<file path="config.mk">
export PLATFORM = ihp-sg13g2
export DESIGN_NAME = load_store_unit
export DESIGN_NICKNAME = d
export VERILOG_FILES = /design/src/rtl/lsu_pkg.sv /design/src/rtl/lsu_load_align.sv /design/src/rtl/load_store_unit.sv
export SDC_FILE = /design/constraint.sdc
export NUM_CORES = 1
export LEC_CHECK = 0
export BUFFER_PORTS_ARGS = -buffer_cell sg13g2_buf_2
export CAP_MARGIN = 5
export CORE_MARGIN = 35
export CORE_UTILIZATION = 44
export CTS_CLUSTER_SIZE = 6
export DETAILED_ROUTE_END_ITERATION = 12
export PLACE_DENSITY = 0.75
export SLEW_MARGIN = 20
export SYNTH_ARGS = -nofsm -noshare
export SYNTH_HDL_FRONTEND = slang
export SYNTH_SLANG_ARGS = --single-unit
</file>
<file path="constraint.sdc">
create_clock -name clk -period 0.85 [get_ports clk]
set_input_delay 0.085 -clock clk [delete_from_list [all_inputs] [get_ports clk]]
set_output_delay 0.085 -clock clk [all_outputs]
set_load 0.05 [all_outputs]
</file>
<file path="src/rtl/lsu_pkg.sv">
// Shared encodings and lane-merge helper for the load/store unit.
// Optional misaligned trapping in the top is enabled by MISALIGN_TRAP_EN.
package lsu_pkg;

    localparam logic [2:0] F3_B  = 3'b000;
    localparam logic [2:0] F3_H  = 3'b001;
    localparam logic [2:0] F3_W  = 3'b010;
    localparam logic [2:0] F3_BU = 3'b100;
    localparam logic [2:0] F3_HU = 3'b101;

    typedef enum logic {
        ST_IDLE,
        ST_MERGE
    } lsu_state_e;

    // Replace the byte or half lane of a memory word with store data.
    function automatic logic [31:0] lane_merge(
        input logic [31:0] word,
        input logic [1:0]  lo,
        input logic [2:0]  f3,
        input logic [31:0] wdata
    );
        logic [31:0] r;
        r = word;
        if (f3 == F3_B)
            r[{lo, 3'b000} +: 8] = wdata[7:0];
        else if (f3 == F3_H)
            r[{lo[1], 4'b0000} +: 16] = wdata[15:0];
        return r;
    endfunction

endpackage

</file>
<file path="src/rtl/lsu_load_align.sv">
// Load lane select with sign/zero extension.
// Unsupported size codes yield zero.
module lsu_load_align
    import lsu_pkg::*;
(
    input  logic [31:0] word,
    input  logic [1:0]  lo,
    input  logic [2:0]  f3,
    output logic [31:0] data
);

    logic [7:0]  b;
    logic [15:0] h;

    assign b = word[{lo, 3'b000} +: 8];
    assign h = word[{lo[1], 4'b0000} +: 16];

    always_comb begin
        data = '0;
        unique case (1'b1)
            (f3 == F3_B):  data = {{24{b[7]}}, b};
            (f3 == F3_H):  data = {{16{h[15]}}, h};
            (f3 == F3_W):  data = word;
            (f3 == F3_BU): data = {24'd0, b};
            (f3 == F3_HU): data = {16'd0, h};
            default:       data = '0;
        endcase
    end

endmodule

</file>
<file path="src/rtl/load_store_unit.sv">
// Byte/half/word load-store adapter for a word-only data memory.
// Define MISALIGN_TRAP_EN to flag and suppress misaligned accesses.
module load_store_unit
    import lsu_pkg::*;
#(
    parameter int ADDR_W = 32,
    parameter int DATA_W = 32
) (
    input  logic              clk,
    input  logic              rst,
    input  logic              memRead,
    input  logic              memWrite,
    input  logic [2:0]        funct3,
    input  logic [ADDR_W-1:0] addr,
    input  logic [DATA_W-1:0] writeData,
    output logic [DATA_W-1:0] readData,
    output logic              stall,
    output logic              misaligned,
    output logic [ADDR_W-1:0] mem_addr,
    output logic [DATA_W-1:0] mem_writeData,
    output logic              mem_memWrite,
    input  logic [DATA_W-1:0] mem_readData
);

    lsu_state_e        state;
    logic [DATA_W-1:0] merge_q;
    logic [DATA_W-1:0] aligned;
    logic              ld_size_ok;
    logic              st_word;
    logic              st_sub;
    logic              idle;

`ifdef MISALIGN_TRAP_EN
    logic is_half;
    logic is_word;
    assign is_half = (funct3 == F3_H) || (funct3 == F3_HU);
    assign is_word = (funct3 == F3_W);
    assign misaligned = (memRead || memWrite) &&
        ((is_half && addr[0]) || (is_word && addr[1:0] != 2'b00));
`else
    logic unused_rd;
    assign unused_rd  = memRead;
    assign misaligned = 1'b0;
`endif

    assign ld_size_ok = (funct3 == F3_B) || (funct3 == F3_H) ||
                        (funct3 == F3_W) || (funct3 == F3_BU) ||
                        (funct3 == F3_HU);

    assign idle    = (state == ST_IDLE);
    assign st_word = memWrite && !misaligned && (funct3 == F3_W);
    assign st_sub  = memWrite && !misaligned &&
                     ((funct3 == F3_B) || (funct3 == F3_H));

    lsu_load_align u_align (
        .word (mem_readData),
        .lo   (addr[1:0]),
        .f3   (funct3),
        .data (aligned)
    );

    assign readData = (ld_size_ok && !misaligned) ? aligned : '0;
    assign mem_addr = {addr[ADDR_W-1:2], 2'b00};

    always_ff @(posedge clk) begin
        if (rst) begin
            state   <= ST_IDLE;
            merge_q <= '0;
        end else begin
            case (state)
                ST_IDLE: begin
                    if (st_sub) begin
                        state   <= ST_MERGE;
                        merge_q <= lane_merge(mem_readData, addr[1:0],
                                              funct3, writeData);
                    end
                end
                ST_MERGE: state <= ST_IDLE;
                default:  state <= ST_IDLE;
            endcase
        end
    end

    // Reset gates the MERGE write so an aborted store never lands.
    assign stall         = !rst && idle && st_sub;
    assign mem_memWrite  = !rst && ((state == ST_MERGE) ||
                                    (idle && st_word));
    assign mem_writeData = (state == ST_MERGE) ? merge_q : writeData;

endmodule

</file>
## Word level (Yosys, flattened, before mapping)

Cells that the tools add are included.

| storage, ports and cells | value |
|---|---|
| register bits | 33 |
| latch bits | 0 |
| RAM bits | 0 |
| ROM bits | 0 |
| input bits | 103 |
| output and inout port bits | 99 |
| logic and storage cells | 38 |
| memories kept | 0 |

| operators by class | value |
|---|---|
| add/sub/neg operators | 2 |
| $mul | 0 |
| divide/modulo/power cells | 0 |
| $lt $le $gt $ge | 0 |
| equality and inequality tests | 4 |
| shift-type cells | 6 |
| muxes and demuxes | 9 |
| bitwise logic cells | 1 |
| reductions and logical operators | 14 |

Operator list:

| kind | count |
|---|---|
| one-hot mux 32 bit (5 select lines) | 1 |
| two-way mux 32 bit | 4 |
| bitwise mux 32 bit | 2 |
| variable shift 16 x 7 -> 32 bit (first input constant) | 1 |
| variable shift 8 x 7 -> 32 bit (first input constant) | 1 |
| indexed part select 16 x 7 -> 32 bit | 1 |
| indexed part select 32 x 6 -> 16 bit | 1 |
| indexed part select 32 x 6 -> 8 bit | 1 |
| indexed part select 8 x 7 -> 32 bit | 1 |
| negator 5 -> 7 bit | 2 |
| equality test 3 bit (second input constant) | 2 |
| logical AND 1 bit | 6 |
| logical OR 1 bit | 5 |
| equality test 3 x 1 -> 1 bit (second input constant) | 1 |
| equality test 3 x 2 -> 1 bit (second input constant) | 1 |
| zero test 3 bit | 1 |
| one-hot mux 1 bit (2 select lines) | 1 |
| AND reduction 2 bit | 1 |
| zero test 1 bit | 1 |
| two-way mux 1 bit | 1 |
| NOT 1 bit | 1 |

## Longest topological paths before layout

Gate-level depths: netlist of the first run.

| logic depth | value |
|---|---|
| depth after elaboration | 6 |
| depth in mapped cells | 8 |
| mapped depth without buffers | 4 |

## Modules after synthesis

From an unflattened synthesis of the first run, not the netlist that was laid out.

| unflattened totals | value |
|---|---|
| cell total of the unflattened synthesis | 451 |
| area, all modules | 6,402.5 sq um |

Modules (own cells, without submodules):

| module | instances | cells an instance | area an instance (sq um) | sequential area each (sq um) |
|---|---|---|---|---|
| load_store_unit | 1 | 343 | 5,283.5 | 1,616.6 |
| lsu_load_align | 1 | 108 | 1,118.9 | 0.0 |

## Worst setup path before layout of the first run

No wires, ideal clock.

| timing path | value |
|---|---|
| path type | in2out |
| from | input funct3[0] |
| to | output readData[0] |
| arrival time | 0.958 ns |
| data required time | 0.765 ns |
| path slack | -0.193 ns |
| cell stages on the path | 6 |
| path buffers | 2 |
| cell sequence | buf_8 -> nor2_1 -> and2_1 -> buf_2 -> nor2_2 -> o21ai_1 |

| on the way | value |
|---|---|
| word-level cells in the longest chain between the ends | 6 |
| elaborated cells on any way between the ends | 11 |
| classes of those cells | eq/ne: 4; mux: 2; reduce/logical: 5 |

RTL lines:

| item | RTL line | text |
|---|---|---|
| start: declaration | load_store_unit.sv:13 | `input logic [2:0] funct3,` |
| equality test 3 x 1 -> 1 bit or zero test 3 bit (tied branches) | lsu_load_align.sv:22, load_store_unit.sv:46, lsu_load_align.sv:21 |  |
| logical OR 1 bit (2 in a row) | load_store_unit.sv:46 | `assign ld_size_ok = (funct3 == F3_B) \|\| (funct3 == F3_H) \|\|` |
| logical OR 1 bit (2 in a row) | load_store_unit.sv:47 | `(funct3 == F3_W) \|\| (funct3 == F3_BU) \|\|` |
| two-way mux 32 bit * | load_store_unit.sv:62 | `assign readData = (ld_size_ok && !misaligned) ? aligned : '0;` |
| end: declaration | load_store_unit.sv:16 | `output logic [DATA_W-1:0] readData,` |

Every way passes the cells marked *; elsewhere a longest branch is shown, timed or not.

## Final worst setup path of the first run

| timing path | value |
|---|---|
| from | register state |
| to | register merge_q[31] |

| on the way | value |
|---|---|
| word-level cells in the longest chain between the ends | 2 |

RTL lines:

| item | RTL line | text |
|---|---|---|
| start: declaration | load_store_unit.sv:25 | `lsu_state_e state;` |
| start signal: assignment | load_store_unit.sv:67 | `state <= ST_IDLE;` |
| start signal: assignment | load_store_unit.sv:73 | `state <= ST_MERGE;` |
| start signal: assignment | load_store_unit.sv:78 | `ST_MERGE: state <= ST_IDLE;` |
| NOT 1 bit | - |  |
| AND reduction 2 bit (no source line) | - |  |
| end signal: assignment | load_store_unit.sv:74 | `merge_q <= lane_merge(mem_readData, addr[1:0],` |
| end: declaration | load_store_unit.sv:26 | `logic [DATA_W-1:0] merge_q;` |

No other way between the ends.
A chain may end at the register's enable or synchronous reset.

==> results.ini, run 1 <==
[placement]
hpwl_mm=17.2
port_buffers=137
gp_congestion=0.568

[timing]
post-route-period-util_pct=128
hold_violations=0
tightest_slew_ns=0.247
period_minus_slack_ns=1.09
fin_ws_ns=-0.239
clock_skew_ns=0.00771
rsz0062_at_grt=true
finalSetupViolations=98
final_max_slew_viol_count=0
clock.fmax_mhz=918
relSlewSlack_pct=90.2
drv_fanout=0

[floorplan]
coreArea_um2=13500
die_w_um=189
pin_count=202
start_util_pct=46.5
fp.dieArea_um2=35900
die_h_um=189
num_tap_cells=0
rows=30

[grt]
grt_pass1_wl_mm=31.5
grt_overflow=0
antenna_found_initial=0
grt.total_usage_pct=7.87
grt_pass1_vias=3911
grt_max_degree=9

[power]
power.switching_uw=1460
leakagePower_uw=0.358
p_int_uw=3570
power_frac_comb_pct=39.3
worst_ir_drop_vdd_mv=9.52
power_density_nw_per_um2=517
switching_share_pct=29.1
total_power_uw=5030
power_frac_seq_pct=44.0
clockPowerShare_pct=16.6

[routing]
ant_nets=0
drcViolationCount=0
wirelength_mm=22.5
vias_per_cell=6.37
first_iter_violations=321
first_pass_iters=5
dr_total_vias=4020
wl_per_cell_um=35.7

[setup_path]
start_kind=flop
crit_required_ns=0.94
cp_max_fo=7
crit_start=state
timing_worst_setup_path_type=flop to flop
rr_worst_depth=6
regToRegStartpoint=state
cp-end-kind=flop
rr_endpoint=merge_q[31]
r2r_slack_ns=-0.24
slowest_delay_ns=0.20
cp_slowest_cell=dfrbpq_2
critPathArrivalTime_ns=1.18
crit_path_cell_trace=nand3b_1 > buf_1 > buf_8 > buf_8 > a221oi_1 > a221oi_1

[clock_tree]
cts_tree=done
clock_sinks=33
cts.clk_slew.worst_paths_ns=0.04
htreeDepth=3
clockRootBuffer=buf_4
hold_buffers=0
cts_inserted_buffers=9
clk-insertion-delay-late_ns=0.23
cts_buffer_depth=2

[cells_and_area]
nFillCells=558
mostFrequentLayoutCells=buf_8, buf_2, a221oi_1
layout-drive-gt1-share_pct=44.8
antennaDiodeCount=0
final_common_cell=buf_8
nNetsFinal=729
final_util_pct=72.1
area_delta_synth_final_pct=55.2
multi_input_area_um2=3590
seqCellArea_um2=1620

[synth]
synth_seq_area_share_pct=25.8
ys_types=27
synth-simple-area-share_pct=13.2
synth_area_um2=6270
ys_warn_count=1
synth_top_cell_by_area=dfrbpq_1
ys.flop_type=dfrbpq_1
synth_compound_area_share_pct=19.0
yosys-top-cells-area=dfrbpq_1, mux2_1, a221oi_1
synth_top_cell_area_share_pct=25.8
synth_mux_area_share_pct=22.0
synth_comb_area_leader=multiplexers
synth_xor_area_share_pct=0
ys_seq_elements=33
syn_area_per_cell_um2=14.9
netlist_instances=422

[min_path]
hold_start=rst
whs_endpoint=merge_q[25]
min_path_type=primary input to flop
min_path_cells=2

[run_status]
outcome=complete, but fails checks
violations=negative setup slack

[flow_run]
max-cap-violations=0

## sequential cells by signal, indices dropped and copies added (netlist names)
name     cells
state        1
merge_q     32
## synth_stat cells, types with 5 or more instances
cell type / instances
nand2_2: 11
o21ai_1: 9
nor2_1: 5
buf_16: 5
mux2_1: 74
buf_8: 10
nand2_1: 64
buf_4: 6
dfrbpq_1: 33
buf_1: 49
buf_2: 13
a22oi_1: 15
a221oi_1: 64
and2_1: 5
inv_1: 40
## critical path: cells and delay by family (launching register included)
family,cells,cell delay [ns]
AOI/OAI and AO/OA,2,0.30
DFF,1,0.20
and+or+nand+nor,1,0.16
buffers and inverters,3,0.29
## stage by stage
step | setup slack (ns) | TNS [ns] | cells | hold WS [ns] | instance area, um^2
6_report | -0.239 | -13.56 | 631 | 0.0424 | 9730
5_1_grt | -0.300 | -18.38 | 631 | 0.0333 | 9730
3_3_place_gp | -0.185 | -9.72 | 591 | 0.170 | 7730
2_1_floorplan | -0.138 | -3.67 | 456 | 0.191 | 6810
4_1_cts | -0.204 | -9.86 | 626 | 0.0309 | 9530
3_5_place_dp | -0.261 | -17.20 | 592 | 0.170 | 7730
## cell families after synthesis
group / after synthesis
compound gates: 90
buf+inv: 123
flops: 33
mux: 75
other cells: 2
simple gates: 99
## power by group through the flow
stage / registers, uW / clock network, uW / logic [uW]
detailed placement: 2240 / 0 / 1460
finish: 2220 / 838 / 1980
global route: 2220 / 898 / 2070
CTS: 2220 / 823 / 1900
floorplan: 2230 / 0 / 1170
global placement: 2240 / 0 / 1440
## repair_timing
item | 4_1_cts | 5_1_grt
gates resized for setup | 193 | 26
pin swaps | 35 | 34
setup buffers | 18 | 8
setup endpoints to repair | 97 | 99
## metal layers
layer | global-route usage (%) | up-vias | wire length (um)
Metal1 | - | 1884 | -
Metal2 | 19.9 | 1887 | 11500
Metal3 | 12.2 | 245 | 9620
Metal4 | 0.275 | 4 | 1390
Metal5 | 0 | - | 17
## worst max-delay path by stage
stage | endpoint | slack (ns) | cells past startpoint
after floorplan | readData[7] | -0.14 | 5
after global placement | merge_q[29] | -0.18 | 7
after detailed placement | mem_writeData[8] | -0.26 | 5
after CTS | mem_writeData[22] | -0.20 | 5
after global routing | stall | -0.30 | 5
final | merge_q[31] | -0.24 | 6
## final cells by class
type	instances	share of cell area, %
clock inverter	7	0.391
timing repair buffer	242	39.9
multi-input combinational	264	36.8
inverter	40	2.24
tie	36	2.68
clock buffer	9	1.34
sequential	33	16.6
Power figures use the tool's default switching activity.
==> inputs of run 2 (changes only) <==
--- a/config.mk
+++ b/config.mk
@@ -8,10 +8,11 @@
 export BUFFER_PORTS_ARGS = -buffer_cell sg13g2_buf_2
 export CAP_MARGIN = 5
 export CORE_MARGIN = 35
-export CORE_UTILIZATION = 44
+export CORE_UTILIZATION = 45
+export CTS_BUF_LIST = sg13g2_buf_2
 export CTS_CLUSTER_SIZE = 6
 export DETAILED_ROUTE_END_ITERATION = 12
-export PLACE_DENSITY = 0.75
+export PLACE_DENSITY = 0.76
 export SLEW_MARGIN = 20
 export SYNTH_ARGS = -nofsm -noshare
 export SYNTH_HDL_FRONTEND = slang
==> results.ini, run 2 (same netlist as run 1, synthesis figures left out) <==
[routing]
ant_nets=0
first_iter_violations=403
first_pass_iters=5
dr_wl_metal4_mm=2.06
drcViolationCount=0
wirelength_mm=23.2
metal2Wirelength_mm=11.4
dr_total_vias=4130
vias_per_cell=6.59
metal3_length_mm=9.67
wl_per_cell_um=36.9

[setup_path]
critPathArrivalTime_ns=1.19
regToRegStartpoint=state
cp-end-kind=flop
r2r_slack_ns=-0.21
start_kind=flop
rr_worst_depth=7
rr_endpoint=merge_q[5]
timing_worst_setup_path_type=flop to flop
crit_required_ns=0.98
cp_max_fo=5

[cells_and_area]
multi_input_area_um2=3540
layout-drive-gt1-share_pct=44.2
area_delta_synth_final_pct=55.1
largest_register_ffs=32
antennaDiodeCount=0
biggestRegsByFlops=merge_q: 32 flops, state: 1 flops
mostFrequentLayoutCells=buf_2, buf_8, a221oi_1
seqCellArea_um2=1620
final_common_cell=buf_2
regMostFlops=merge_q
nNetsFinal=725
final_area_um2=9720
nFillCells=532

[power]
worst_ir_drop_vdd_mv=11.3
power_density_nw_per_um2=497
leakagePower_uw=0.350
total_power_uw=4830

[floorplan]
pin_count=202
rows=30
num_tap_cells=0
start_util_pct=47.0
die_h_um=188
fp.dieArea_um2=35400
coreArea_um2=13300
die_w_um=188

[clock_tree]
cts_buffer_depth=2
clk-insertion-delay-late_ns=0.26
cts_tree=done
cts.clk_slew.worst_paths_ns=0.06
htreeDepth=3
hold_buffers=0
clockRootBuffer=buf_2
clock_sinks=33
cts_inserted_buffers=9

[timing]
finalSetupViolations=98
rsz0062_at_grt=true
tightest_slew_ns=0.216
hold_violations=0
relSlewSlack_pct=91.4
period_minus_slack_ns=1.06
final_max_slew_viol_count=0
fin_ws_ns=-0.214
post-route-period-util_pct=125
clock.fmax_mhz=940
holdWs_ns=0.0291
drv_fanout=0
finalSetupTns_ns=-13.69
clock_skew_ns=0.00978

[min_path]
min_path_type=primary input to flop
min_path_cells=3
hold_start=writeData[14]
whs_endpoint=merge_q[14]

[placement]
dpl_worst_slack_ns=-0.234
postPlaceCellArea_um2=7760
gp_congestion=0.585
port_buffers=137
hpwl_mm=17.3

[grt]
grt_pass1_wl_mm=31.4
grt_pass1_vias=3929
antenna_found_initial=0
grt_max_degree=9
grt.total_usage_pct=7.99
grt_overflow=0

[run_status]
outcome=complete, but fails checks
violations=negative setup slack

[flow_run]
max-cap-violations=0

==> run 2: changes by cell type in the layout (fill, tap and decap cells not counted), sizes merged <==
cell	previous run	this run
buf	251	247
==> run 2: worst max-delay path by stage <==
stage | start | slack [ns] | to | cells after the start
6_report | state | -0.21 | merge_q[5] | 7
5_1_grt | state | -0.27 | merge_q[2] | 7
4_1_cts | state | -0.18 | stall | 5
3_5_place_dp | addr[1] | -0.23 | merge_q[3] | 7
3_3_place_gp | funct3[1] | -0.20 | merge_q[5] | 7
2_1_floorplan | addr[0] | -0.14 | readData[7] | 5
==> run 2: layout make-up <==
class / count / area share (%)
tie cells: 36 / 2.69
inverters: 40 / 2.24
multi-input cells: 264 / 36.4
clock inverters: 7 / 0.392
flip-flops and latches: 33 / 16.6
clock buffers: 9 / 0.840
repair buffers: 238 / 40.8
==> run 2: per-stage QoR <==
stage | std cells | utilization, %
after floorplan | 456 | -
after global placement | 586 | 58.2
after detailed placement | 586 | 58.2
after CTS | 619 | 69.6
after global routing | 627 | 72.9
final | 627 | 72.9
==> run 2: repair_timing <==
item / 4_1_cts / 5_1_grt
setup endpoints to repair: 98 / 98
pin swaps: 30 / 33
gates resized for setup: 164 / 39
setup buffers: 17 / 10
==> run 2: worst max-delay path, cell delays in order, from the launching register on <==
cell	delay [ns]
dfrbpq_2	0.21
nand3b_1	0.13
buf_2	0.13
buf_8	0.08
buf_1	0.08
buf_4	0.09
a221oi_1	0.10
a221oi_1	0.11
==> run 2: routing by layer <==
layer	GRT usage [%]	up-vias	share of wire [%]
Metal5	0	-	0.086
Metal4	0.715	8	8.9
Metal3	12.1	286	42
Metal2	20.0	1963	49
Metal1	-	1873	-
==> run 2: report_power, final <==
part | total (uW) | switching (uW) | internal (uW)
registers | 2210 | 27.6 | 2180
clock network | 635 | 402 | 233
logic | 1990 | 1020 | 973
total | 4830 | 1450 | 3380
==> inputs of run 3 (changes only) <==
--- a/config.mk
+++ b/config.mk
@@ -5,13 +5,14 @@
 export SDC_FILE = /design/constraint.sdc
 export NUM_CORES = 1
 export LEC_CHECK = 0
-export BUFFER_PORTS_ARGS = -buffer_cell sg13g2_buf_2
 export CAP_MARGIN = 5
 export CORE_MARGIN = 35
-export CORE_UTILIZATION = 45
+export CORE_UTILIZATION = 60
 export CTS_BUF_LIST = sg13g2_buf_2
 export CTS_CLUSTER_SIZE = 6
 export DETAILED_ROUTE_END_ITERATION = 12
+export DONT_BUFFER_PORTS = 1
+export GPL_TIMING_DRIVEN = 0
 export PLACE_DENSITY = 0.76
 export SLEW_MARGIN = 20
 export SYNTH_ARGS = -nofsm -noshare
==> results.ini, run 3 (same netlist as run 1, synthesis figures left out) <==
[run_status]
outcome=complete, but fails checks
violations=negative setup slack

[floorplan]
coreArea_um2=10000
fp.dieArea_um2=29700
die_h_um=172
num_tap_cells=0
die_w_um=172
start_util_pct=62.7
pin_count=202
rows=26

[min_path]
min_path_type=primary input to flop

[placement]
hpwl_mm=19.0
gp_congestion=0.635
place_inst=484
port_buffers=0

[setup_path]
timing_worst_setup_path_type=flop to output port
critPathArrivalTime_ns=1.17
r2r_slack_ns=-0.40
regToRegStartpoint=state
crit_required_ns=0.76
start_kind=flop
cp_max_fo=2
rr_worst_depth=10
rr_endpoint=merge_q[17]
cp-endpoint=mem_writeData[21]
cp-end-kind=output port
crit_start=state

[routing]
metal2Wirelength_mm=11.8
ant_nets=0
wl_per_cell_um=45.7
first_pass_iters=5
first_iter_violations=423
dr_wl_metal4_mm=2.03
vias_per_cell=7.21
dr_total_vias=3957
drcViolationCount=0
wirelength_mm=25.1
metal3_length_mm=11.1
dr.max_layer_used=Metal5

[power]
switching_share_pct=32.5
power.switching_uw=1480
clockPowerShare_pct=14.5
power_density_nw_per_um2=528
total_power_uw=4560
power_frac_seq_pct=48.3
power_frac_comb_pct=37.2
worst_ir_drop_vdd_mv=5.44
p_int_uw=3080
leakagePower_uw=0.186

[grt]
grt_pass1_wl_mm=32.8
grt_max_degree=9
grt_pass1_vias=3647
grt_overflow=0
antenna_found_initial=0
grt.total_usage_pct=10.5

[clock_tree]
cts_buffer_depth=2
clock_sinks=33
htreeDepth=3
cts_tree=done
cts.clk_slew.worst_paths_ns=0.06
clk-insertion-delay-late_ns=0.26
cts_inserted_buffers=9
clockRootBuffer=buf_2

[timing]
post-route-period-util_pct=147
relSlewSlack_pct=74.7
rsz0062_at_grt=true
drv_fanout=0
finalSetupViolations=99
clock_skew_ns=0.00899
tightest_slew_ns=0.634
clock.fmax_mhz=800
fin_ws_ns=-0.401
final_max_slew_viol_count=0
hold_violations=0
period_minus_slack_ns=1.25

[cells_and_area]
antennaDiodeCount=0
area_delta_synth_final_pct=37.6
nFillCells=325
layout-drive-gt1-share_pct=30.8
biggestRegsByFlops=merge_q: 32 flops, state: 1 flops
final_common_cell=buf_1
final_util_pct=86.3
nNetsFinal=647
largest_register_ffs=32
mostFrequentLayoutCells=buf_1, a221oi_1, nand2_1, inv_1, mux2_1
finalNonFillerCells=549
regMostFlops=merge_q

[flow_run]
max-cap-violations=0

==> run 3: per-layer routing <==
| layer | track usage, % | vias to the layer above |
|---|---|---|
| Metal2 | 25.6 | 1922 |
| Metal3 | 16.7 | 308 |
| Metal4 | 0.804 | 11 |
| Metal5 | 0 | - |
| Metal1 | - | 1716 |
==> run 3: worst min path at each step <==
stage | startpoint | endpoint | slack, ns | cells after the start
after CTS | mem_readData[2] | merge_q[2] | 0.03 | 2
after floorplan | writeData[15] | merge_q[31] | 0.19 | 2
after detailed placement | writeData[15] | merge_q[31] | 0.20 | 2
after global routing | mem_readData[2] | merge_q[2] | 0.01 | 2
after global placement | writeData[15] | merge_q[31] | 0.20 | 2
final | mem_readData[2] | merge_q[2] | 0.04 | 2
==> run 3: layout make-up <==
| class | instances | area, um^2 | share of cell area (%) |
|---|---|---|---|
| buffer | 78 | 1190 | 13.8 |
| clock inverter | 7 | 38.1 | 0.441 |
| multi-input combinational | 264 | 3560 | 41.2 |
| clock buffer | 9 | 81.6 | 0.946 |
| sequential | 33 | 1620 | 18.8 |
| inverter | 40 | 218 | 2.52 |
| tie | 36 | 261 | 3.03 |
| timing repair buffer | 82 | 1660 | 19.3 |
==> run 3: power by group through the flow <==
stage,clock network (uW),registers [uW],logic [uW]
2_1_floorplan,0,2230,1170
4_1_cts,638,2200,1620
5_1_grt,724,2200,1760
3_3_place_gp,0,2230,1340
6_report,662,2200,1700
3_5_place_dp,0,2240,1390
==> run 3: per-stage QoR <==
| stage | hold WS [ns] | setup TNS (ns) | instance area [um^2] | worst slack, ns |
|---|---|---|---|---|
| floorplan | 0.191 | -3.67 | 6810 | -0.138 |
| global placement | 0.197 | -13.04 | 6810 | -0.260 |
| detailed placement | 0.201 | -46.12 | 7010 | -0.943 |
| CTS | 0.0277 | -29.94 | 8380 | -0.464 |
| global route | 0.0123 | -33.67 | 8630 | -0.478 |
| finish | 0.0352 | -28.36 | 8630 | -0.401 |
==> run 3: worst max-delay path: stages (launching register included) <==
cell      delay (ns)
dfrbpq_2        0.21
buf_1           0.08
buf_8           0.08
buf_16          0.07
buf_16          0.06
buf_16          0.06
buf_2           0.08
mux2_2          0.26
==> run 3: repair_timing <==
action / in CTS / in global routing
setup buffers: 32 / 18
hold buffers: 8 / 0
setup endpoints to repair: 99 / 99
gates resized for setup: 121 / 30
pin swaps: 45 / 24
endpoints found under the hold margin: 16 / 0
